This design was run with modified .lib files in place of the original ASAP7 PDK's. Gate delays, capacitances and power were changed (see the excerpt below), so these are not the results of the original ASAP7. The PDK's .lef, .gds and wire RC files are unchanged.

$ cat config.mk
export PLATFORM = asap7
export DESIGN_NAME = fft_frame_ctrl
export DESIGN_NICKNAME = d
export VERILOG_FILES = /design/src/rtl/fft_frame_ctrl.sv
export SDC_FILE = /design/constraint.sdc
export NUM_CORES = 1
export LEC_CHECK = 0
export BUFFER_PORTS_ARGS = -buffer_cell BUFx3_ASAP7_75t_R
export CORE_ASPECT_RATIO = 1.1
export CORE_MARGIN = 1
export CORE_UTILIZATION = 55
export CORNER = TC
export CTS_BUF_LIST = BUFx8_ASAP7_75t_R
export DETAILED_ROUTE_END_ITERATION = 16
export GPL_TIMING_DRIVEN = 0
export PLACE_DENSITY = 0.79
export SLEW_MARGIN = 30
export SYNTH_ARGS = -nofsm -noshare
export SYNTH_HDL_FRONTEND = slang
export SYNTH_SLANG_ARGS = --single-unit
export TC_NLDM_LIB_FILES = /design/modified/asap7sc7p5t_AO_RVT_TT_nldm_211120.lib /design/modified/asap7sc7p5t_INVBUF_RVT_TT_nldm_220122.lib /design/modified/asap7sc7p5t_OA_RVT_TT_nldm_211120.lib /design/modified/asap7sc7p5t_SIMPLE_RVT_TT_nldm_211120.lib /design/modified/asap7sc7p5t_SEQ_RVT_TT_nldm_220123.lib
$ cat constraint.sdc
# times in ps, capacitances in fF
create_clock -name clk -period 960 [get_ports clk]
set_input_delay 192 -clock clk [delete_from_list [all_inputs] [get_ports clk]]
set_output_delay 192 -clock clk [all_outputs]
set_load 2 [all_outputs]
$ cat src/rtl/fft_frame_ctrl.sv
`timescale 1ns/1ps
// fft_frame_ctrl
//   Avalon-ST framing controller for a streaming FFT sink port. It produces
//   sink_valid/sink_sop/sink_eop and the frame-size word for bursts of frames
//   and honours sink_ready backpressure. Frame length, inter-frame gap and
//   frame count are latched from the cfg_* inputs when a burst is accepted.
//
//   Build option: define FFT_FRAME_GAP_EN to build the GAP state and gap
//   counter. Without it, cfg_gap is ignored and frames run back-to-back.
//
//   Ports:
//     clk, reset_n            clock, asynchronous active-low reset
//     start, stop             burst request / end burst after current frame
//     cfg_fftpts              points per frame (power of two, 8..2^LOG2_MAX_PTS)
//     cfg_gap                 idle cycles between frames
//     cfg_nframes             frames per burst, 0 = continuous
//     sink_ready              backpressure from the FFT core
//     sink_valid/sop/eop      Avalon-ST framing strobes
//     sink_error              tied to 2'b00
//     fftpts_out              latched frame size
//     sample_idx              index of the current sample within its frame
//     frame_cnt               frames completed in the current burst
//     busy, done, cfg_err     status: not idle / burst ended / start rejected
module fft_frame_ctrl #(
   parameter int LOG2_MAX_PTS = 11,
   parameter int PTS_W        = LOG2_MAX_PTS + 1,
   parameter int GAP_W        = 8,
   parameter int NF_W         = 16
) (
   input  logic                    clk,
   input  logic                    reset_n,
   input  logic                    start,
   input  logic                    stop,
   input  logic [PTS_W-1:0]        cfg_fftpts,
   input  logic [GAP_W-1:0]        cfg_gap,
   input  logic [NF_W-1:0]         cfg_nframes,
   input  logic                    sink_ready,
   output logic                    sink_valid,
   output logic                    sink_sop,
   output logic                    sink_eop,
   output logic [1:0]              sink_error,
   output logic [PTS_W-1:0]        fftpts_out,
   output logic [LOG2_MAX_PTS-1:0] sample_idx,
   output logic [NF_W-1:0]         frame_cnt,
   output logic                    busy,
   output logic                    done,
   output logic                    cfg_err
);

   typedef enum logic [1:0] {
      S_IDLE = 2'd0,
      S_RUN  = 2'd1
`ifdef FFT_FRAME_GAP_EN
      , S_GAP = 2'd2
`endif
   } state_t;

   state_t                  state_q, state_d;
   logic [NF_W-1:0]         nframes_q;
   logic                    stop_pending;
   logic                    start_ok, xfer, at_eop, eop_xfer, last_frame;
   logic                    valid_d, sop_d, eop_d;
   logic [LOG2_MAX_PTS-1:0] idx_d;
   logic [NF_W-1:0]         fcnt_d;
   logic [PTS_W-1:0]        pts_d;

`ifdef FFT_FRAME_GAP_EN
   logic [GAP_W-1:0]        gap_q;
   logic [GAP_W-1:0]        gap_cnt;
`else
   logic                    unused_cfg_gap;
   assign unused_cfg_gap = ^cfg_gap;
`endif

   // Legal frame sizes: a single bit set, between 8 and 2^LOG2_MAX_PTS.
   function automatic logic pts_legal(input logic [PTS_W-1:0] pts);
      logic [PTS_W-1:0] max_pts;
      max_pts = PTS_W'(1) << LOG2_MAX_PTS;
      return (pts >= PTS_W'(8)) && (pts <= max_pts) &&
             ((pts & (pts - PTS_W'(1))) == '0);
   endfunction

   assign start_ok   = start && pts_legal(cfg_fftpts);
   assign xfer       = (state_q == S_RUN) && sink_ready;
   assign at_eop     = (PTS_W'(sample_idx) == fftpts_out - PTS_W'(1));
   assign eop_xfer   = xfer && at_eop;
   // A stop arriving with the eop transfer still ends the burst at that eop.
   assign last_frame = stop_pending || stop ||
                       ((nframes_q != '0) && (frame_cnt + NF_W'(1) == nframes_q));

   assign busy       = (state_q != S_IDLE);
   assign sink_error = 2'b00;

   // State register
   always_ff @(posedge clk or negedge reset_n) begin
      if (!reset_n) state_q <= S_IDLE;
      else          state_q <= state_d;
   end

   // Next-state logic
   always_comb begin
      state_d = state_q;
      unique case (state_q)
         S_IDLE: if (start_ok) state_d = S_RUN;
         S_RUN: begin
            if (eop_xfer) begin
               if (last_frame) state_d = S_IDLE;
`ifdef FFT_FRAME_GAP_EN
               else if (gap_q != '0) state_d = S_GAP;
`endif
            end
         end
`ifdef FFT_FRAME_GAP_EN
         // The counter is loaded with the gap at eop, so leaving at 1 gives
         // exactly gap idle cycles.
         S_GAP: begin
            if (stop || stop_pending)        state_d = S_IDLE;
            else if (gap_cnt == GAP_W'(1))   state_d = S_RUN;
         end
`endif
         default: state_d = S_IDLE;
      endcase
   end

   // Output logic: next values of the registered outputs
   always_comb begin
      idx_d  = sample_idx;
      fcnt_d = frame_cnt;
      pts_d  = fftpts_out;
      if (state_q == S_IDLE) begin
         if (start_ok) begin
            idx_d  = '0;
            fcnt_d = '0;
            pts_d  = cfg_fftpts;
         end
      end else if (xfer) begin
         idx_d = at_eop ? '0 : sample_idx + LOG2_MAX_PTS'(1);
         if (at_eop) fcnt_d = frame_cnt + NF_W'(1);
      end
      valid_d = (state_d == S_RUN);
      sop_d   = valid_d && (idx_d == '0);
      eop_d   = valid_d && (PTS_W'(idx_d) == pts_d - PTS_W'(1));
   end

   always_ff @(posedge clk or negedge reset_n) begin
      if (!reset_n) begin
         sink_valid   <= 1'b0;
         sink_sop     <= 1'b0;
         sink_eop     <= 1'b0;
         fftpts_out   <= PTS_W'(8);
         sample_idx   <= '0;
         frame_cnt    <= '0;
         stop_pending <= 1'b0;
         done         <= 1'b0;
         cfg_err      <= 1'b0;
`ifdef FFT_FRAME_GAP_EN
         gap_cnt      <= '0;
`endif
      end else begin
         sink_valid <= valid_d;
         sink_sop   <= sop_d;
         sink_eop   <= eop_d;
         fftpts_out <= pts_d;
         sample_idx <= idx_d;
         frame_cnt  <= fcnt_d;
         done       <= (state_q != S_IDLE) && (state_d == S_IDLE);
         cfg_err    <= (state_q == S_IDLE) && start && !start_ok;
         if (state_d == S_IDLE)
            stop_pending <= 1'b0;
         else if ((state_q != S_IDLE) && stop)
            stop_pending <= 1'b1;
`ifdef FFT_FRAME_GAP_EN
         if (state_q == S_RUN)      gap_cnt <= gap_q;
         else if (state_q == S_GAP) gap_cnt <= gap_cnt - GAP_W'(1);
`endif
      end
   end

   // Burst configuration, captured on an accepted start
   always_ff @(posedge clk) begin
      if ((state_q == S_IDLE) && start_ok) begin
         nframes_q <= cfg_nframes;
`ifdef FFT_FRAME_GAP_EN
         gap_q     <= cfg_gap;
`endif
      end
   end

endmodule
$ cat asap7_excerpts/config.mk
# Excerpt of asap7/config.mk
# A value set with ?= is a default, which the design's own settings replace.
export DONT_USE_CELLS          = *x1p*_ASAP7* *xp*_ASAP7*
export DONT_USE_CELLS          += SDF* ICG*
export MIN_ROUTING_LAYER       ?= M2
export MIN_CLK_ROUTING_LAYER   ?= M4
export MAX_ROUTING_LAYER       ?= M7
$ cat asap7_excerpts/tech.lef
# Excerpt of asap7/lef/asap7_tech_1x_201209.lef
LAYER M1
  TYPE ROUTING ;
  DIRECTION VERTICAL ;
  PITCH 0.036 ;
  WIDTH 0.018 ;
END M1
LAYER M2
  TYPE ROUTING ;
  DIRECTION HORIZONTAL ;
  WIDTH 0.018 ;
  PITCH 0.045 0.036 ;
END M2
LAYER M3
  TYPE ROUTING ;
  DIRECTION VERTICAL ;
  PITCH 0.036 ;
  WIDTH 0.018 ;
END M3
LAYER M4
  TYPE ROUTING ;
  DIRECTION HORIZONTAL ;
  PITCH 0.048 ;
  WIDTH 0.024 ;
END M4
LAYER M5
  TYPE ROUTING ;
  DIRECTION VERTICAL ;
  PITCH 0.048 ;
  WIDTH 0.024 ;
END M5
LAYER M6
  TYPE ROUTING ;
  DIRECTION HORIZONTAL ;
  PITCH 0.064 ;
  WIDTH 0.032 ;
END M6
LAYER M7
  TYPE ROUTING ;
  DIRECTION VERTICAL ;
  PITCH 0.064 ;
  WIDTH 0.032 ;
  TYPE ROUTING ;
  DIRECTION VERTICAL ;
END M7
# Excerpt of asap7/lef/asap7sc7p5t_28_R_1x_220121a.lef
SITE asap7sc7p5t
  CLASS CORE ;
  SIZE 0.054 BY 0.270 ;
END asap7sc7p5t
$ cat asap7_excerpts/setRC.tcl
# Excerpt of asap7/setRC.tcl
# Resistance in kohm and capacitance in fF, per um of wire. Final timing uses extracted values instead.
set_layer_rc -layer M2 -resistance 4.62311E-02 -capacitance 1.84542E-01
set_layer_rc -layer M3 -resistance 3.63251E-02 -capacitance 1.53955E-01
set_layer_rc -layer M4 -resistance 2.03083E-02 -capacitance 1.89434E-01
set_layer_rc -layer M5 -resistance 1.93005E-02 -capacitance 1.71593E-01
set_layer_rc -layer M6 -resistance 1.18619E-02 -capacitance 1.76146E-01
set_layer_rc -layer M7 -resistance 1.25311E-02 -capacitance 1.47030E-01
set_wire_rc -signal -resistance 3.23151E-02 -capacitance 1.73323E-01
set_wire_rc -clock -resistance 5.13971E-02 -capacitance 1.44549E-01
$ cat asap7_excerpts/modified/cells.lib
/* modified .lib: these are not the original PDK's values */
/* Excerpt of the modified library that the flow read. Cells: for some kinds of gate, the type with
   the most instances after synthesis (run 1). Some cells of the worst setup path after layout (run
   1) are included. Some of that path's arcs have their delay table, with only the index points near
   the path's slews and loads. Of an arc's conditions, only those that set its delay on the path are
   kept. Further tables are examples, with their first few index points only. All files have the
   units and conditions of the first. Other cells, attributes and tables are omitted. */
/* /design/modified/asap7sc7p5t_AO_RVT_TT_nldm_211120.lib (modified) */
library (asap7sc7p5t_AO_RVT_TT_nldm_211120) {
  delay_model : table_lookup;
  capacitive_load_unit (1,ff);
  leakage_power_unit : "1pW";
  time_unit : "1ps";
  voltage_unit : "1V";
  input_threshold_pct_fall : 50;
  input_threshold_pct_rise : 50;
  nom_voltage : 0.7;
  output_threshold_pct_fall : 50;
  output_threshold_pct_rise : 50;
  slew_lower_threshold_pct_fall : 10;
  slew_lower_threshold_pct_rise : 10;
  slew_upper_threshold_pct_fall : 90;
  slew_upper_threshold_pct_rise : 90;
  lu_table_template (delay_template_7x7_x1) {
    variable_1 : input_net_transition;
    variable_2 : total_output_net_capacitance;
  }
  cell (AO21x1_ASAP7_75t_R) {
    area : 0.08748;
    leakage_power () {
      value : 120.12;
    }
    pin (Y) {
      direction : output;
      function : "(A1 * A2) + (B)";
      max_capacitance : 46.08;
    }
    pin (A1) {
      direction : input;
      capacitance : 0.66167;
    }
    pin (A2) {
      direction : input;
      capacitance : 0.678324;
    }
    pin (B) {
      direction : input;
      capacitance : 0.679177;
    }
  }
  cell (AO31x2_ASAP7_75t_R) {
    area : 0.23328;
    pin (Y) {
      direction : output;
      function : "(A1 * A2 * A3) + (B)";
      max_capacitance : 92.16;
      timing () {
        related_pin : "A3";
        timing_sense : positive_unate;
        timing_type : combinational;
        cell_fall (delay_template_7x7_x1) {
          index_1 ("10, 20, 40, 80");
          index_2 ("1.44, 2.88");
          values ( \
            "29.9093, 34.1655", \
            "33.5598, 37.8039", \
            "39.8214, 44.1563", \
            "48.6772, 53.2467" \
          );
        }
      }
    }
    pin (A1) {
      direction : input;
      capacitance : 1.318;
    }
    pin (A2) {
      direction : input;
      capacitance : 1.22682;
    }
    pin (A3) {
      direction : input;
      capacitance : 1.21457;
    }
    pin (B) {
      direction : input;
      capacitance : 1.08501;
    }
  }
}
/* /design/modified/asap7sc7p5t_INVBUF_RVT_TT_nldm_220122.lib (modified) */
library (asap7sc7p5t_INVBUF_RVT_TT_nldm_211120) {
  lu_table_template (delay_template_7x7_x1) {
    variable_1 : input_net_transition;
    variable_2 : total_output_net_capacitance;
  }
  cell (BUFx2_ASAP7_75t_R) {
    area : 0.0729;
    leakage_power () {
      value : 102.319;
    }
    pin (Y) {
      direction : output;
      function : "A";
      max_capacitance : 92.16;
    }
    pin (A) {
      direction : input;
      capacitance : 0.715934;
    }
  }
  cell (BUFx3_ASAP7_75t_R) {
    area : 0.08748;
    pin (Y) {
      direction : output;
      function : "A";
      max_capacitance : 92.16;
      timing () {
        related_pin : "A";
        timing_sense : positive_unate;
        timing_type : combinational;
        cell_fall (delay_template_7x7_x1) {
          index_1 ("10, 20, 40");
          index_2 ("2.88, 5.76, 11.52");
          values ( \
            "31.8779, 37.7016, 48.0441", \
            "37.5664, 43.3578, 53.438", \
            "47.3643, 53.3477, 63.7287" \
          );
        }
      }
    }
    pin (A) {
      direction : input;
      capacitance : 0.843651;
    }
  }
  cell (INVx1_ASAP7_75t_R) {
    area : 0.04374;
    leakage_power () {
      value : 30.1837;
    }
    pin (Y) {
      direction : output;
      function : "!A";
      max_capacitance : 46.08;
      timing () {
        related_pin : "A";
        timing_sense : negative_unate;
        timing_type : combinational;
        cell_rise (delay_template_7x7_x1) {
          index_1 ("5, 10");
          index_2 ("0.72, 1.44, 2.88");
          values ( \
            "10.2226, 14.5651, 23.0517", \
            "12.8751, 17.1915, 25.6231" \
          );
        }
      }
    }
    pin (A) {
      direction : input;
      capacitance : 0.669522;
    }
  }
}
/* /design/modified/asap7sc7p5t_OA_RVT_TT_nldm_211120.lib (modified) */
library (asap7sc7p5t_OA_RVT_TT_nldm_211120) {
  lu_table_template (delay_template_7x7_x1) {
    variable_1 : input_net_transition;
    variable_2 : total_output_net_capacitance;
  }
  power_lut_template (power_template_7x7_x1) {
    variable_1 : input_transition_time;
    variable_2 : total_output_net_capacitance;
  }
  cell (OA21x2_ASAP7_75t_R) {
    area : 0.10206;
    leakage_power () {
      value : 119.141;
    }
    pin (Y) {
      direction : output;
      function : "(A1 * B) + (A2 * B)";
      max_capacitance : 92.16;
      timing () {
        related_pin : "A1";
        timing_sense : positive_unate;
        timing_type : combinational;
        cell_fall (delay_template_7x7_x1) {
          index_1 ("40, 80");
          index_2 ("1.44, 2.88");
          values ( \
            "59.3194, 65.7535", \
            "71.9442, 78.7882" \
          );
        }
      }
      internal_power () {
        related_pin : "B";
        when : "(!A1 * A2)";
        rise_power (power_template_7x7_x1) {
          index_1 ("5, 10");
          index_2 ("1.44, 2.88");
          values ( \
            "0.199093, 0.208714", \
            "0.194849, 0.20418" \
          );
        }
      }
    }
    pin (A1) {
      direction : input;
      capacitance : 0.687808;
    }
    pin (A2) {
      direction : input;
      capacitance : 0.725265;
    }
    pin (B) {
      direction : input;
      capacitance : 0.710091;
    }
  }
}
/* /design/modified/asap7sc7p5t_SIMPLE_RVT_TT_nldm_211120.lib (modified) */
library (asap7sc7p5t_SIMPLE_RVT_TT_nldm_211120) {
  lu_table_template (delay_template_7x7_x1) {
    variable_1 : input_net_transition;
    variable_2 : total_output_net_capacitance;
  }
  power_lut_template (power_template_7x7_x1) {
    variable_1 : input_transition_time;
    variable_2 : total_output_net_capacitance;
  }
  cell (AND3x1_ASAP7_75t_R) {
    area : 0.08748;
    leakage_power () {
      value : 86.6536;
    }
    pin (Y) {
      direction : output;
      function : "(A * B * C)";
      max_capacitance : 46.08;
      timing () {
        related_pin : "B";
        timing_sense : positive_unate;
        timing_type : combinational;
        cell_rise (delay_template_7x7_x1) {
          index_1 ("20, 40, 80");
          index_2 ("0.72, 1.44");
          values ( \
            "32.4251, 36.9979", \
            "37.2146, 41.9441", \
            "44.3943, 49.1555" \
          );
        }
      }
    }
    pin (A) {
      direction : input;
      capacitance : 0.572062;
    }
    pin (B) {
      direction : input;
      capacitance : 0.536425;
    }
    pin (C) {
      direction : input;
      capacitance : 0.535721;
    }
  }
  cell (MAJx2_ASAP7_75t_R) {
    area : 0.13122;
    leakage_power () {
      value : 196.641;
    }
    pin (Y) {
      direction : output;
      function : "(A * B) + (A * C) + (B * C)";
      max_capacitance : 92.16;
      timing () {
        related_pin : "A";
        timing_sense : positive_unate;
        timing_type : combinational;
        cell_rise (delay_template_7x7_x1) {
          index_1 ("5, 10, 20");
          index_2 ("1.44, 2.88");
          values ( \
            "36.853, 43.3924", \
            "39.3616, 45.8881", \
            "44.8626, 51.3635" \
          );
        }
      }
    }
    pin (A) {
      direction : input;
      capacitance : 0.711165;
    }
    pin (B) {
      direction : input;
      capacitance : 1.34197;
    }
    pin (C) {
      direction : input;
      capacitance : 1.14122;
    }
  }
  cell (NAND2x1_ASAP7_75t_R) {
    area : 0.08748;
    leakage_power () {
      value : 69.339;
    }
    pin (Y) {
      direction : output;
      function : "(!A) + (!B)";
      max_capacitance : 46.08;
      timing () {
        related_pin : "A";
        timing_sense : negative_unate;
        timing_type : combinational;
        cell_rise (delay_template_7x7_x1) {
          index_1 ("5, 10, 20");
          index_2 ("0.72, 1.44, 2.88");
          values ( \
            "10.896, 14.0084, 20.0789", \
            "12.6971, 15.9117, 21.962", \
            "16.5382, 19.6922, 25.8175" \
          );
        }
      }
    }
    pin (A) {
      direction : input;
      capacitance : 1.36645;
    }
    pin (B) {
      direction : input;
      capacitance : 1.36666;
    }
  }
  cell (NOR2x1_ASAP7_75t_R) {
    area : 0.08748;
    leakage_power () {
      value : 74.6771;
    }
    pin (Y) {
      direction : output;
      function : "(!A * !B)";
      max_capacitance : 46.08;
      timing () {
        related_pin : "A";
        timing_sense : negative_unate;
        timing_type : combinational;
        cell_rise (delay_template_7x7_x1) {
          index_1 ("5, 10");
          index_2 ("0.72, 1.44");
          values ( \
            "11.3953, 14.84", \
            "13.2414, 16.7134" \
          );
        }
      }
    }
    pin (A) {
      direction : input;
      capacitance : 1.20163;
    }
    pin (B) {
      direction : input;
      capacitance : 1.22062;
    }
  }
  cell (OR3x1_ASAP7_75t_R) {
    area : 0.08748;
    leakage_power () {
      value : 50.3811;
    }
    pin (Y) {
      direction : output;
      function : "(A) + (B) + (C)";
      max_capacitance : 46.08;
    }
    pin (A) {
      direction : input;
      capacitance : 0.591509;
    }
    pin (B) {
      direction : input;
      capacitance : 0.553062;
    }
    pin (C) {
      direction : input;
      capacitance : 0.553348;
    }
  }
  cell (OR4x1_ASAP7_75t_R) {
    area : 0.10206;
    pin (Y) {
      direction : output;
      function : "(A) + (B) + (C) + (D)";
      max_capacitance : 46.08;
      timing () {
        related_pin : "D";
        timing_sense : positive_unate;
        timing_type : combinational;
        cell_fall (delay_template_7x7_x1) {
          index_1 ("5, 10, 20");
          index_2 ("1.44, 2.88, 5.76");
          values ( \
            "48.4863, 56.339, 69.4867", \
            "49.6739, 57.5254, 70.6777", \
            "51.9174, 59.7681, 72.912" \
          );
        }
      }
    }
    pin (A) {
      direction : input;
      capacitance : 0.596175;
    }
    pin (B) {
      direction : input;
      capacitance : 0.551855;
    }
    pin (C) {
      direction : input;
      capacitance : 0.547777;
    }
    pin (D) {
      direction : input;
      capacitance : 0.567232;
    }
  }
  cell (TIEHIx1_ASAP7_75t_R) {
    area : 0.04374;
    leakage_power () {
      value : 0.657625;
    }
    pin (H) {
      direction : output;
      function : "1";
    }
  }
  cell (XNOR2x2_ASAP7_75t_R) {
    area : 0.16038;
    leakage_power () {
      value : 111.172;
    }
    pin (Y) {
      direction : output;
      function : "(A * B) + (!A * !B)";
      max_capacitance : 92.16;
      timing () {
        related_pin : "A";
        timing_sense : negative_unate;
        timing_type : combinational;
        when : "!B";
        cell_fall (delay_template_7x7_x1) {
          index_1 ("80, 160, 320");
          index_2 ("1.44, 2.88");
          values ( \
            "52.7087, 56.5319", \
            "62.3939, 66.2282", \
            "75.5711, 79.4268" \
          );
        }
      }
      internal_power () {
        related_pin : "B";
        when : "!A";
        rise_power (power_template_7x7_x1) {
          index_1 ("5, 10");
          index_2 ("1.44, 2.88");
          values ( \
            "0.582732, 0.59206", \
            "0.578021, 0.586962" \
          );
        }
      }
    }
    pin (A) {
      direction : input;
      capacitance : 1.29363;
    }
    pin (B) {
      direction : input;
      capacitance : 1.25066;
    }
  }
}
/* /design/modified/asap7sc7p5t_SEQ_RVT_TT_nldm_220123.lib (modified) */
library (asap7sc7p5t_SEQ_RVT_TT_nldm_220123) {
  lu_table_template (delay_template_7x7) {
    variable_1 : input_net_transition;
    variable_2 : total_output_net_capacitance;
  }
  power_lut_template (passive_power_template_7x1) {
    variable_1 : input_transition_time;
  }
  cell (DFFASRHQNx1_ASAP7_75t_R) {
    area : 0.37908;
    leakage_power () {
      value : 152.934;
    }
    pin (QN) {
      direction : output;
      function : "IQN";
      max_capacitance : 46.08;
      timing () {
        related_pin : "CLK";
        timing_sense : non_unate;
        timing_type : rising_edge;
        cell_rise (delay_template_7x7) {
          index_1 ("20, 40");
          index_2 ("5.76, 11.52, 23.04");
          values ( \
            "148.187, 190.953, 271.644", \
            "158.004, 200.728, 281.695" \
          );
        }
      }
    }
    pin (CLK) {
      direction : input;
      capacitance : 0.449012;
      internal_power () {
        when : "(!D * !RESETN * !SETN * !QN)";
        rise_power (passive_power_template_7x1) {
          index_1 ("5, 10, 20");
          values ( \
            "0.325757, 0.322212, 0.316258" \
          );
        }
      }
    }
    pin (D) {
      direction : input;
      capacitance : 0.544829;
    }
    pin (RESETN) {
      direction : input;
      capacitance : 0.717596;
    }
    pin (SETN) {
      direction : input;
      capacitance : 1.04707;
    }
    ff (IQN,IQNN) {
      clear : "!SETN";
      clocked_on : "CLK";
      next_state : "!D";
      preset : "!RESETN";
    }
  }
}
The following results are with the modified .lib, not the original.
# After elaboration in Yosys (flattened, before gate mapping)
# Index checks and enable logic that the tools add are counted.
# Widths: inputs -> output; s select.
# word_totals
regBits	63
# op_classes
addsub	5
n_lt_le_gt_ge	2
n_eq_ne	6
mux	16
bitwise_logic	1
reduce_logical	26
# ops
op	n
$mux 16	4
$mux 11	4
$sub 12x1->12 const B	3
$eq 11x12->1	2
$mux 12	2
$add 16x1->16 const B	1
$eq 16x16->1	1
$reduce_bool 16->1	1
$logic_and 1x1->1	13
$and 12x12->12	1
$ge 12x4->1 const B	1
$le 12x12->1 const B	1
$logic_not 12->1	1
$add 11x1->11 const B	1
$logic_not 11->1	1
$reduce_bool 2->1	4
$mux 2	3
$eq 2x1->1 const B	2
$logic_not 2->1	2
$pmux 2 s2	1
$reduce_and 3->1	1
$logic_or 1x1->1	2
$mux 1	2
$ne 2x2->1 const B	1
$logic_not 1->1	1

# Longest topological paths before layout
# Gate-level depths: netlist (run 1).
# logic_depth
word_depth	10
depth_mapped	14

# Worst setup path before layout (run 1)
# No wires, ideal clock.
# synth_timing
path_kind	input-to-reg
startpoint	input port cfg_fftpts[4]
endpoint	register sink_eop
setup_ps	46.6
arrival_ps	806.1
path_slack_ps	107.3
cell_stages	13
n_path_buf	2
cell_sequence	BUFx6f > OR4x1 > OA211x2 > OR4x1 > OR3x2 > BUFx6f > OR4x1 > OA21x2 > OR5x1 > XNOR2x1 > OR5x1 > OR4x1 > AOI211x1
# synth_between
elab_chain_len	10
elab_cells_between_ends	18
classes_between	add/sub: 2; order compare: 2; eq/ne: 2; mux: 6; bitwise: 1; reduce/logical: 5
# synth_rtl
item	line_no	source
from (decl)	34	input logic [PTS_W-1:0] cfg_fftpts,
$sub 12x1->12	80	((pts & (pts - PTS_W'(1))) == '0);
$and 12x12->12	80	
$logic_not 12->1	80	
$logic_and 1x1->1	79	return (pts >= PTS_W'(8)) && (pts <= max_pts) &&
$logic_and 1x1->1	83	assign start_ok = start && pts_legal(cfg_fftpts);
$mux 12	131	if (start_ok) begin
$mux 12	130	if (state_q == S_IDLE) begin
$sub 12x1->12	142	eop_d = valid_d && (PTS_W'(idx_d) == pts_d - PTS_W'(1));
$eq 11x12->1	142	
$logic_and 1x1->1 *	142	
net eop_d	62	logic valid_d, sop_d, eop_d;
to (signal assigned)	162	sink_eop <= eop_d;
to (decl)	40	output logic sink_eop,
# The timed path passes the listed nets; every way through them passes the cells marked *.
# A chain may end at the register's enable or synchronous reset.

# Worst setup path after layout (run 1)
# layout_timing
startpoint	register fftpts_out[6]
endpoint	register sink_eop
# layout_between
elab_chain_len	7
elab_cells_between_ends	14
classes_between	add/sub: 2; eq/ne: 3; mux: 7; reduce/logical: 2
# layout_rtl
item	line_no	source
from (decl)	42	output logic [PTS_W-1:0] fftpts_out,
from (signal assigned)	163	fftpts_out <= pts_d;
$sub 12x1->12	85	assign at_eop = (PTS_W'(sample_idx) == fftpts_out - PTS_W'(1));
$eq 11x12->1	85	
$mux 11	137	idx_d = at_eop ? '0 : sample_idx + LOG2_MAX_PTS'(1);
$mux 11	136	end else if (xfer) begin
$mux 11	130	
net idx_d[4]	63	logic [LOG2_MAX_PTS-1:0] idx_d;
$eq 11x12->1	142	
$logic_and 1x1->1	142	
net eop_d	62	
# The timed path passes the listed nets, and every way through them passes these cells.

# The excerpt's cells in the synthesized netlist (run 1)
# synth_cells_by_type
cell_type	n	area_um2
INVx1	67	2.931
DFFASRHQNx1	45	17.059
NAND2x1	41	3.587
XNOR2x2	39	6.255
OA21x2	36	3.674
OR3x1	31	2.712
OR4x1	21	2.143
BUFx2	18	1.312
AND3x1	15	1.312
AO21x1	15	1.312
NOR2x1	11	0.962
BUFx3	7	0.612
AO31x2	2	0.467
MAJx2	1	0.131
TIEHIx1	1	0.044
other types (26)	155	21.870
total	505	66.383

# Cell delays on the worst setup path of the routed design (run 1)
# With extracted wires. A load is pins plus wire; the timer also models wire resistance, so a delay can differ from the table's value at that load.
# layout_launch
path_kind	reg-to-reg
launch_clk_at_ps	92.3
# layout_path_arcs
cell_type	arc	edges	wire_delay_in_ps	input_transition_ps	fanout	output_load_fF	cell_delay_ps	out_arrival_ps
DFFASRHQNx1	CLK->QN	rise->rise	0.0	25.4	7	7.07	160.1	252.5
AND4x1	A->Y	rise->rise	1.2	134.4	1	0.94	62.8	316.5
BUFx3	A->Y	rise->rise	0.0	22.7	7	6.63	44.3	360.8
AND3x1	B->Y	rise->rise	1.0	37.7	1	1.38	40.9	402.7
XNOR2x2	B->Y	rise->fall	0.1	23.5	1	0.80	39.5	442.4
OA211x2	C->Y	fall->fall	0.1	11.3	2	1.92	74.4	516.9
AO31x2	A3->Y	fall->fall	0.1	31.5	2	1.79	38.2	555.1
BUFx3	A->Y	fall->fall	0.1	15.9	10	9.62	47.0	602.3
OA21x2	A1->Y	fall->fall	2.1	43.2	1	1.38	60.0	664.4
OAI21x1	A2->Y	fall->rise	0.2	21.5	3	3.12	44.4	709.0
XNOR2x2	A->Y	rise->fall	0.2	96.0	1	0.75	52.8	761.9
OR5x1	E->Y	fall->fall	0.1	11.3	1	0.76	55.9	817.9
OR4x1	D->Y	fall->fall	0.1	19.2	1	2.22	55.7	873.7
AOI211x1	C->Y	fall->rise	0.7	30.1	1	0.72	25.5	899.8
# layout_path_end
arrival_ps	899.9
t_required_ps	1022.5
path_slack_ps	122.6

The following results are with the modified .lib, not the original.
==> reports/results.ini, run 1 <==
[detailed_routing]
wl_m4_um = 136
num_vias = 5141
wl_per_cell_um = 2.01
dr_wl_m3_um = 817
vias_per_cell = 7.07
routedLengthm2_um = 458
drc = 0
top_layer = M5
wl_um = 1460
drt_iter0_drc = 114
drtPass1Iterations = 4
detail-route-antenna-nets = 0

[place]
io_buffers = 75
hpwl_um = 1160
gp_congestion = 0.544
post_dp_cell_area_um2 = 77.4

[global_route]
track_usage = 0.109
grt_pass1_wl_um = 2310
grt_max_degree = 46
grt_pass1_vias = 4936
overflow = 0

[cells_and_area]
nets = 679
antenna-diode-count = 0
final_cell_area_um2 = 80.0
drive_gt1_frac = 0.397
area_delta_synth_final_pct = 20.5
utilization = 0.677

[sta]
min_period_over_period = 0.872
worst_hold_slack_ps = 74.5
skew_ps = 6.97
worstMarginPinSlew_ps = 150
relSlewSlack = 0.531
maxSlewViolCount = 0
setup-tns-final_ps = 0
fin_crit_ps = 837
fmax_mhz = 1190
rsz0062_at_grt = no
setup_viol = 0
finalHoldViolCount = 0

[yosys]
synth.largest_area_cell = DFFASRHQNx1
synth_area_per_cell_um2 = 0.131
yosys_warnings = 1
synthArstFlopShare = 0.738
synth_cells = 505
ys_seq_elements = 61
postSynth.topFlopCell = DFFASRHQNx1
ys_top_cells_by_count = INVx1 (67), DFFASRHQNx1 (45), NAND2x1 (41)
ys_seq_area_frac = 0.327
synth_top_area_share = 0.257
yosysUniqueCellTypes = 41
syn_area_um2 = 66.4
synthMostInstantiatedCell = INVx1
yosys-top-cells-area = DFFASRHQNx1 (26%), XNOR2x2 (9.4%), DFFHQNx1 (7.0%)

[worst_setup_path]
cp_data_required_time_ps = 1022
critical-path-top-delay-family = compound AO/OA/AOI/OAI gates
critPathKind = register to register
rr_endpoint = sink_eop$_DFF_PN0_
cp_slowest_cell = DFFASRHQNx1
startpoint_type = register
critical_path_peak_fanout = 10
setup.worst_path.start = fftpts_out[6]$_DFF_PN0_
cp_num_buf_inv = 2
crit_cells = 13
r2r_cells = 13
reg2reg_from = fftpts_out[6]$_DFF_PN0_
arrival_ps = 900
crit_chain = AND4x1 > BUFx3 > AND3x1 > XNOR2x2 > OA211x2 > AO31x2 > BUFx3 > OA21x2 > OAI21x1 > XNOR2x2 > OR5x1 > OR4x1 > AOI211x1
r2r_setup_slack_ps = 123
critPathCaptureType = register
max_stage_delay_ps = 160
critPathCapture = sink_eop$_DFF_PN0_

[floorplanning]
pin_count = 88
die_y_um = 13.5
core.rowCount = 42
core_region_area_um2 = 118
start_util = 0.562
dieArea_um2 = 169
die_w_um = 12.5

[clocking]
postCtsHoldBufs = 0
ctsResizeCount = 0
cts_root_buf = BUFx8
path_clk_slew_ps = 26
htree_levels = 3
cts_sinks = 61
clk-insertion-delay-late_ps = 94
postCtsSetupBuffers = 0
cts_tree = built
cts_buffer_depth = 2
numCtsBuffers = 9

[power_and_ir_drop]
p_leak_uw = 0.0495
p_per_area_nw_per_um2 = 2740
ir_drop_mv = 1.71
power.total_uw = 219

[min_path]
min-delay-path-class = input port to async pin

[run]
cap_violations = 0

[run_status]
status = completed

## final cells by class
type,instances,area [um2]
Tie cell,47,2.06
Buffer,29,2.51
Fill cell,659,38.2
Clock inverter,7,0.685
Clock buffer,9,1.57
Sequential cell,61,21.7
Tap cell,84,2.45
Multi-Input combinational cell,346,39.1
Timing Repair Buffer,77,6.91
Inverter,67,2.93
## cell usage in the layout, fill, tap and decap left out, types with 2 or more instances in the layout
master,count
OR4x1,21
TIELOx1,2
OR3x1,31
AND4x1,10
AOI21x1,7
AOI22x1,2
DFFASRHQNx1,45
TIEHIx1,45
NAND3x1,3
INVx6,3
AO31x2,2
AND5x1,8
NOR2x1,11
OR5x1,11
AOI211x1,2
NAND2x1,41
OA21x2,36
AO21x1,15
BUFx2,18
INVx5,2
NOR3x1,4
AND3x1,15
BUFx6f,5
OA22x2,2
AO22x1,2
OR2x2,12
OA211x2,7
AO32x1,6
XNOR2x2,39
OAI21x1,20
XOR2x2,14
AND2x2,14
DFFHQNx1,16
OAI22x1,2
INVx1,67
BUFx3,82
BUFx8,9
AO211x2,3
## metal layers
layer	vias up	track usage
M1	1958	-
M2	2804	0.211
M7	-	0
M4	60	0.0314
M3	319	0.251
M6	0	0
M5	0	0.0330
## worst reg2reg max path, delay by kind of cell, from the launching register on
family | cells | stage delay [ps]
buf+inv | 2 | 92
simple gates | 4 | 218
flops | 1 | 160
xor+xnor | 2 | 93
compound gates | 5 | 246
## how the worst min path moves through the flow
stage | startpoint | slack (ps) | depth (start not counted) | end
6_report | reset_n | 74 | 1 | frame_cnt[3]$_DFFE_PN0P_
5_1_grt | reset_n | 71 | 1 | frame_cnt[3]$_DFFE_PN0P_
4_1_cts | reset_n | 107 | 1 | frame_cnt[3]$_DFFE_PN0P_
3_5_place_dp | nframes_q[3]$_DFFE_PP_ | 133 | 2 | nframes_q[3]$_DFFE_PP_
3_3_place_gp | nframes_q[3]$_DFFE_PP_ | 133 | 2 | nframes_q[3]$_DFFE_PP_
2_1_floorplan | nframes_q[0]$_DFFE_PP_ | 123 | 2 | nframes_q[0]$_DFFE_PP_
## metrics by stage
stage	worst slack [ps]	cells
2_1_floorplan	107	550
3_3_place_gp	71.2	709
3_5_place_dp	66.4	709
4_1_cts	129	725
5_1_grt	106	727
6_report	123	727
## kinds of logic after synthesis
| group | after synthesis | synth area share |
|---|---|---|
| buffers and inverters | 96 | 0.0819 |
| DFF | 61 | 0.327 |
| and+or+nand+nor | 182 | 0.263 |
| adders and majority gates | 1 | 0.00198 |
| other | 2 | 0.00132 |
| AOI/OAI and AO/OA | 109 | 0.194 |
| xor gates and xnor gates | 54 | 0.131 |
## flip-flops by register name, summed over array words and instances (netlist names)
signal        count
nframes_q        16
sink_eop          1
done              1
frame_cnt        16
stop_pending      1
cfg_err           1
sample_idx       11
state_q           1
fftpts_out       12
sink_sop          1
## power by group
part	internal, uW	leakage, uW	switching (uW)
clock network	32.1	0.00211	35.9
logic	32.6	0.0418	33.5
registers	77.3	0.00557	7.88
No activity file was read; power rests on OpenSTA's default activity.
==> run 2: changes to the inputs <==
--- a/config.mk
+++ b/config.mk
@@ -10,7 +10,6 @@
 export CORE_MARGIN = 1
 export CORE_UTILIZATION = 55
 export CORNER = TC
-export CTS_BUF_LIST = BUFx8_ASAP7_75t_R
 export DETAILED_ROUTE_END_ITERATION = 16
 export GPL_TIMING_DRIVEN = 0
 export PLACE_DENSITY = 0.79
The following results are with the modified .lib, not the original.
==> run 2 against run 1 <==
Net effect: fmax shrank 0.51%; sequential power barely moved; largest power group unchanged; highest routed layer unchanged; clock skew rose by 2.4 ps; global-route usage about the same; cell count unchanged.
==> reports/results.ini, run 2 (same netlist as run 1, synthesis figures left out) <==
[clocking]
cts_root_buf = BUFx4
path_clk_slew_ps = 39
htree_levels = 3
clk-insertion-delay-late_ps = 110
postCtsSetupBuffers = 0
cts_buffer_depth = 2
numCtsBuffers = 9
ctsResizeCount = 0
cts_sinks = 61
cts_tree = built
postCtsHoldBufs = 0

[power_and_ir_drop]
p_leak_uw = 0.0494
ir_drop_mv = 1.59
p_per_area_nw_per_um2 = 2710

[global_route]
grt_max_degree = 46
grt_pass1_wl_um = 2310
track_usage = 0.109
grt_pass1_vias = 4910
overflow = 0

[detailed_routing]
num_vias = 5129
dr_wl_m3_um = 805
routedLengthm2_um = 469
wl_m4_um = 133
drtPass1Iterations = 3
drt_iter0_drc = 123
wl_per_cell_um = 2.01
detail-route-antenna-nets = 0
wl_um = 1460
drc = 0
vias_per_cell = 7.06

[place]
io_buffers = 75
placed_cells = 709
dp_slack_ps = 66.4
gp_congestion = 0.544
hpwl_um = 1160

[run_status]
status = completed

[cells_and_area]
antenna-diode-count = 0
nets = 679
area_delta_synth_final_pct = 20.2
largestRegisters = frame_cnt (16), nframes_q (16), fftpts_out (12)
mostFrequentLayoutCells = BUFx3 (82), INVx1 (67), DFFASRHQNx1 (45), TIEHIx1 (45), NAND2x1 (41)
final_common_cell = BUFx3
drive_gt1_frac = 0.397
register_area_um2 = 21.7
multi_input_area_um2 = 39.1
fin_cells = 727
fillCellCount = 656

[worst_setup_path]
startpoint_type = register
critPathCaptureType = register
cp_data_required_time_ps = 1042
critPathKind = register to register
arrival_ps = 924
critical_path_peak_fanout = 10
r2r_setup_slack_ps = 118

[sta]
worstMarginPinSlew_ps = 152
skew_ps = 9.34
worst_hold_slack_ps = 52.7
relSlewSlack = 0.524
setup-tns-final_ps = 0
fmax_mhz = 1190
fin_crit_ps = 842
maxSlewViolCount = 0
min_period_over_period = 0.877
worst_slack_ps = 118
rsz0062_at_grt = no
finalHoldViolCount = 0
setup_viol = 0

[floorplanning]
core_region_area_um2 = 118
die_y_um = 13.5
start_util = 0.562
dieArea_um2 = 169
pin_count = 88
core.rowCount = 42
die_w_um = 12.5

[min_path]
min-delay-path-class = input port to async pin

[run]
cap_violations = 0

[run 2: cell types whose count changed in the layout (fill, tap and decap cells not counted)]
cell	before	now
BUFx4	0	9
BUFx8	9	0
BUFx16f	0	2
INVx5	2	0
BUFx4f	0	1
INVx2	1	0
[run 2: layout make-up]
cell class,instances,area share
sequential,61,0.272
clock buffer,12,0.0210
tie,47,0.0258
tap,84,0.0307
timing repair buffer,77,0.0866
multi-input combinational,346,0.490
clock inverter,4,0.00530
buffer,29,0.0314
inverter,67,0.0367
[run 2: final timing paths]
path,startpoint,end,cells past startpoint
max in group asynchronous,reset_n,fftpts_out[3]$_DFF_PN1_,2
max reg2reg,fftpts_out[6]$_DFF_PN0_,sink_eop$_DFF_PN0_,13
min in group clk,start,cfg_err$_DFF_PN0_,2
min,reset_n,frame_cnt[3]$_DFFE_PN0P_,1
max,fftpts_out[6]$_DFF_PN0_,sink_eop$_DFF_PN0_,13
min reg2reg,nframes_q[3]$_DFFE_PP_,nframes_q[3]$_DFFE_PP_,2
[run 2: layer usage]
layer | global-route usage | part of all wire
M2 | 0.212 | 0.32
M3 | 0.249 | 0.55
M4 | 0.0307 | 0.091
M5 | 0.0337 | 0.035
M6 | 0 | 0
M7 | 0 | 0
[run 2: where the power goes]
| group | internal [uW] | leakage, uW | switching, uW |
|---|---|---|---|
| logic | 32.6 | 0.0418 | 33.4 |
| clock network | 31.2 | 0.00199 | 34.4 |
| registers | 76.9 | 0.00557 | 7.87 |
[run 2: stage by stage]
step / util / total power [uW] / cell area [um2]
floorplan: - / 136 / 68.4
global placement: 0.655 / 152 / 77.4
detailed placement: 0.655 / 153 / 77.4
CTS: 0.672 / 216 / 79.5
global route: 0.675 / 222 / 79.8
finish: 0.675 / 216 / 79.8
[run 2: worst max-delay path: stages, from the launching register on]
cell and delay [ps]:
DFFASRHQNx1 167, AND4x1 63, BUFx3 45, AND3x1 41, XNOR2x2 39, OA211x2 74
AO31x2 38, BUFx3 47, OA21x2 60, OAI21x1 44, XNOR2x2 53, OR5x1 56
OR4x1 56, AOI211x1 26
==> run 3: changes to the inputs <==
--- a/config.mk
+++ b/config.mk
@@ -13,6 +13,7 @@
 export DETAILED_ROUTE_END_ITERATION = 16
 export GPL_TIMING_DRIVEN = 0
 export PLACE_DENSITY = 0.79
+export RECOVER_POWER = 50
 export SLEW_MARGIN = 30
 export SYNTH_ARGS = -nofsm -noshare
 export SYNTH_HDL_FRONTEND = slang
The following results are with the modified .lib, not the original.
==> run 3 against run 2 <==
Net effect: sequential power barely moved; routed wire length rose by 0.34%; critical endpoint unchanged; first-iteration DRC count did not move; clock power barely moved; global-route usage did not move; sequential share of layout area rose by 0.22 points; fmax fell by 0.78%.
==> reports/results.ini, run 3 (same netlist as run 1, synthesis figures left out) <==
[worst_setup_path]
arrival_ps = 925
startpoint_type = register
critPathCaptureType = register
critical_path_peak_fanout = 10
r2r_setup_slack_ps = 112
cp_slowest_cell = DFFASRHQNx1
cp_data_required_time_ps = 1037
crit_chain = BUFx2 > AND3x1 > BUFx3 > XNOR2x2 > AO21x1 > OA211x2 > AO31x2 > BUFx3 > OA21x2 > OAI21x1 > XNOR2x2 > OR5x1 > OR4x1 > AOI211x1
critPathKind = register to register
max_stage_delay_ps = 113

[sta]
finalHoldViolCount = 0
skew_ps = 9.11
relSlewSlack = 0.532
rsz0062_at_grt = no
min_period_over_period = 0.884
worst_slack_ps = 112
worstMarginPinSlew_ps = 150
setup-tns-final_ps = 0
fmax_mhz = 1180
fin_crit_ps = 848
setup_viol = 0
maxSlewViolCount = 0

[clocking]
ctsResizeCount = 0
htree_levels = 3
path_clk_slew_ps = 40
numCtsBuffers = 9
clk-insertion-delay-late_ps = 110
postCtsSetupBuffers = 0
postCtsHoldBufs = 0
cts_buffer_depth = 2
cts_root_buf = BUFx4
cts_tree = built
cts_sinks = 61

[floorplanning]
start_util = 0.562
pin_count = 88
die_y_um = 13.5
core.rowCount = 42
dieArea_um2 = 169
core_region_area_um2 = 118
die_w_um = 12.5

[global_route]
grt_max_degree = 46
grt_pass1_wl_um = 2310
track_usage = 0.109
grt_pass1_vias = 4910
overflow = 0

[place]
dp_slack_ps = 66.4
gp_congestion = 0.544
hpwl_um = 1160
io_buffers = 75

[detailed_routing]
wl_um = 1460
num_vias = 5125
vias_per_cell = 7.05
drtPass1Iterations = 3
drc = 0
detail-route-antenna-nets = 0
wl_per_cell_um = 2.01
drt_iter0_drc = 123

[cells_and_area]
mostFrequentLayoutCells = INVx1 (67), BUFx3 (59), DFFASRHQNx1 (45), TIEHIx1 (45), BUFx2 (44)
fillCellCount = 676
drive_gt1_frac = 0.395
largestRegisters = frame_cnt (16), nframes_q (16), fftpts_out (12)
final_common_cell = INVx1
antenna-diode-count = 0
nets = 679
area_delta_synth_final_pct = 19.3

[min_path]
min-delay-path-class = input port to async pin

[run_status]
status = completed

[run]
cap_violations = 0

[power_and_ir_drop]
ir_drop_mv = 1.59
p_leak_uw = 0.0478
p_per_area_nw_per_um2 = 2720

## run 3: cell count changes in the layout (fill, tap and decap cells not counted)
cell	change
BUFx2	+26
BUFx3	-23
BUFx6f	-2
AO22x1	+1
AO22x2	-1
BUFx10	-1
## run 3: worst paths after layout
| kind | cells after the start | startpoint | to |
|---|---|---|---|
| worst min-delay path | 1 | reset_n | frame_cnt[3]$_DFFE_PN0P_ |
| worst max register to register | 14 | fftpts_out[1]$_DFF_PN0_ | sink_eop$_DFF_PN0_ |
| min in group clk | 2 | start | cfg_err$_DFF_PN0_ |
| max in group asynchronous | 2 | reset_n | fftpts_out[3]$_DFF_PN1_ |
| worst max-delay path | 14 | fftpts_out[1]$_DFF_PN0_ | sink_eop$_DFF_PN0_ |
| worst min register to register | 2 | nframes_q[3]$_DFFE_PP_ | nframes_q[3]$_DFFE_PP_ |
## run 3: worst max-delay path, delay by kind of cell (launching register included)
kind | cells | cell delay, ps
AOI/OAI and AO/OA | 6 | 283
xor gates and xnor gates | 2 | 101
buffers and inverters | 3 | 157
DFF | 1 | 113
and+or+nand+nor | 3 | 155
## run 3: final cells by class
class	instances	area, um2	share of cell area
multi-input cells	346	39.1	0.494
flip-flops and latches	61	21.7	0.274
repair buffers	77	6.43	0.0812
inverters	67	2.93	0.0370
well taps	84	2.45	0.0309
plain buffers	29	2.38	0.0300
tie cells	47	2.06	0.0260
clock buffers	12	1.68	0.0212
clock inverters	4	0.423	0.00534
## run 3: per-layer routing
metal | global-route usage | share of wire | wire length, um
M7 | 0 | 0 | 0
M6 | 0 | 0 | 0
M5 | 0.0337 | 0.036 | 53
M4 | 0.0307 | 0.087 | 127
M3 | 0.249 | 0.55 | 805
M2 | 0.212 | 0.33 | 477
## run 3: through the flow
| stage | instance area [um2] | cells | hold slack, ps | total power [uW] | utilization |
|---|---|---|---|---|---|
| final | 79.2 | 727 | 56.9 | 216 | 0.670 |
| after global routing | 79.2 | 727 | 50.5 | 221 | 0.670 |
| after detailed placement | 77.4 | 709 | 133 | 153 | 0.655 |
| after floorplan | 68.4 | 550 | 123 | 136 | - |
| after global placement | 77.4 | 709 | 133 | 152 | 0.655 |
| after CTS | 79.5 | 725 | 87.1 | 216 | 0.672 |
## run 3: power breakdown
group | leakage [uW] | total, uW | internal (uW) | switching [uW]
Sequential | 0.00557 | 84.8 | 76.9 | 7.86
Clock | 0.00199 | 65.7 | 31.2 | 34.5
Combinational | 0.0402 | 65.3 | 31.9 | 33.3
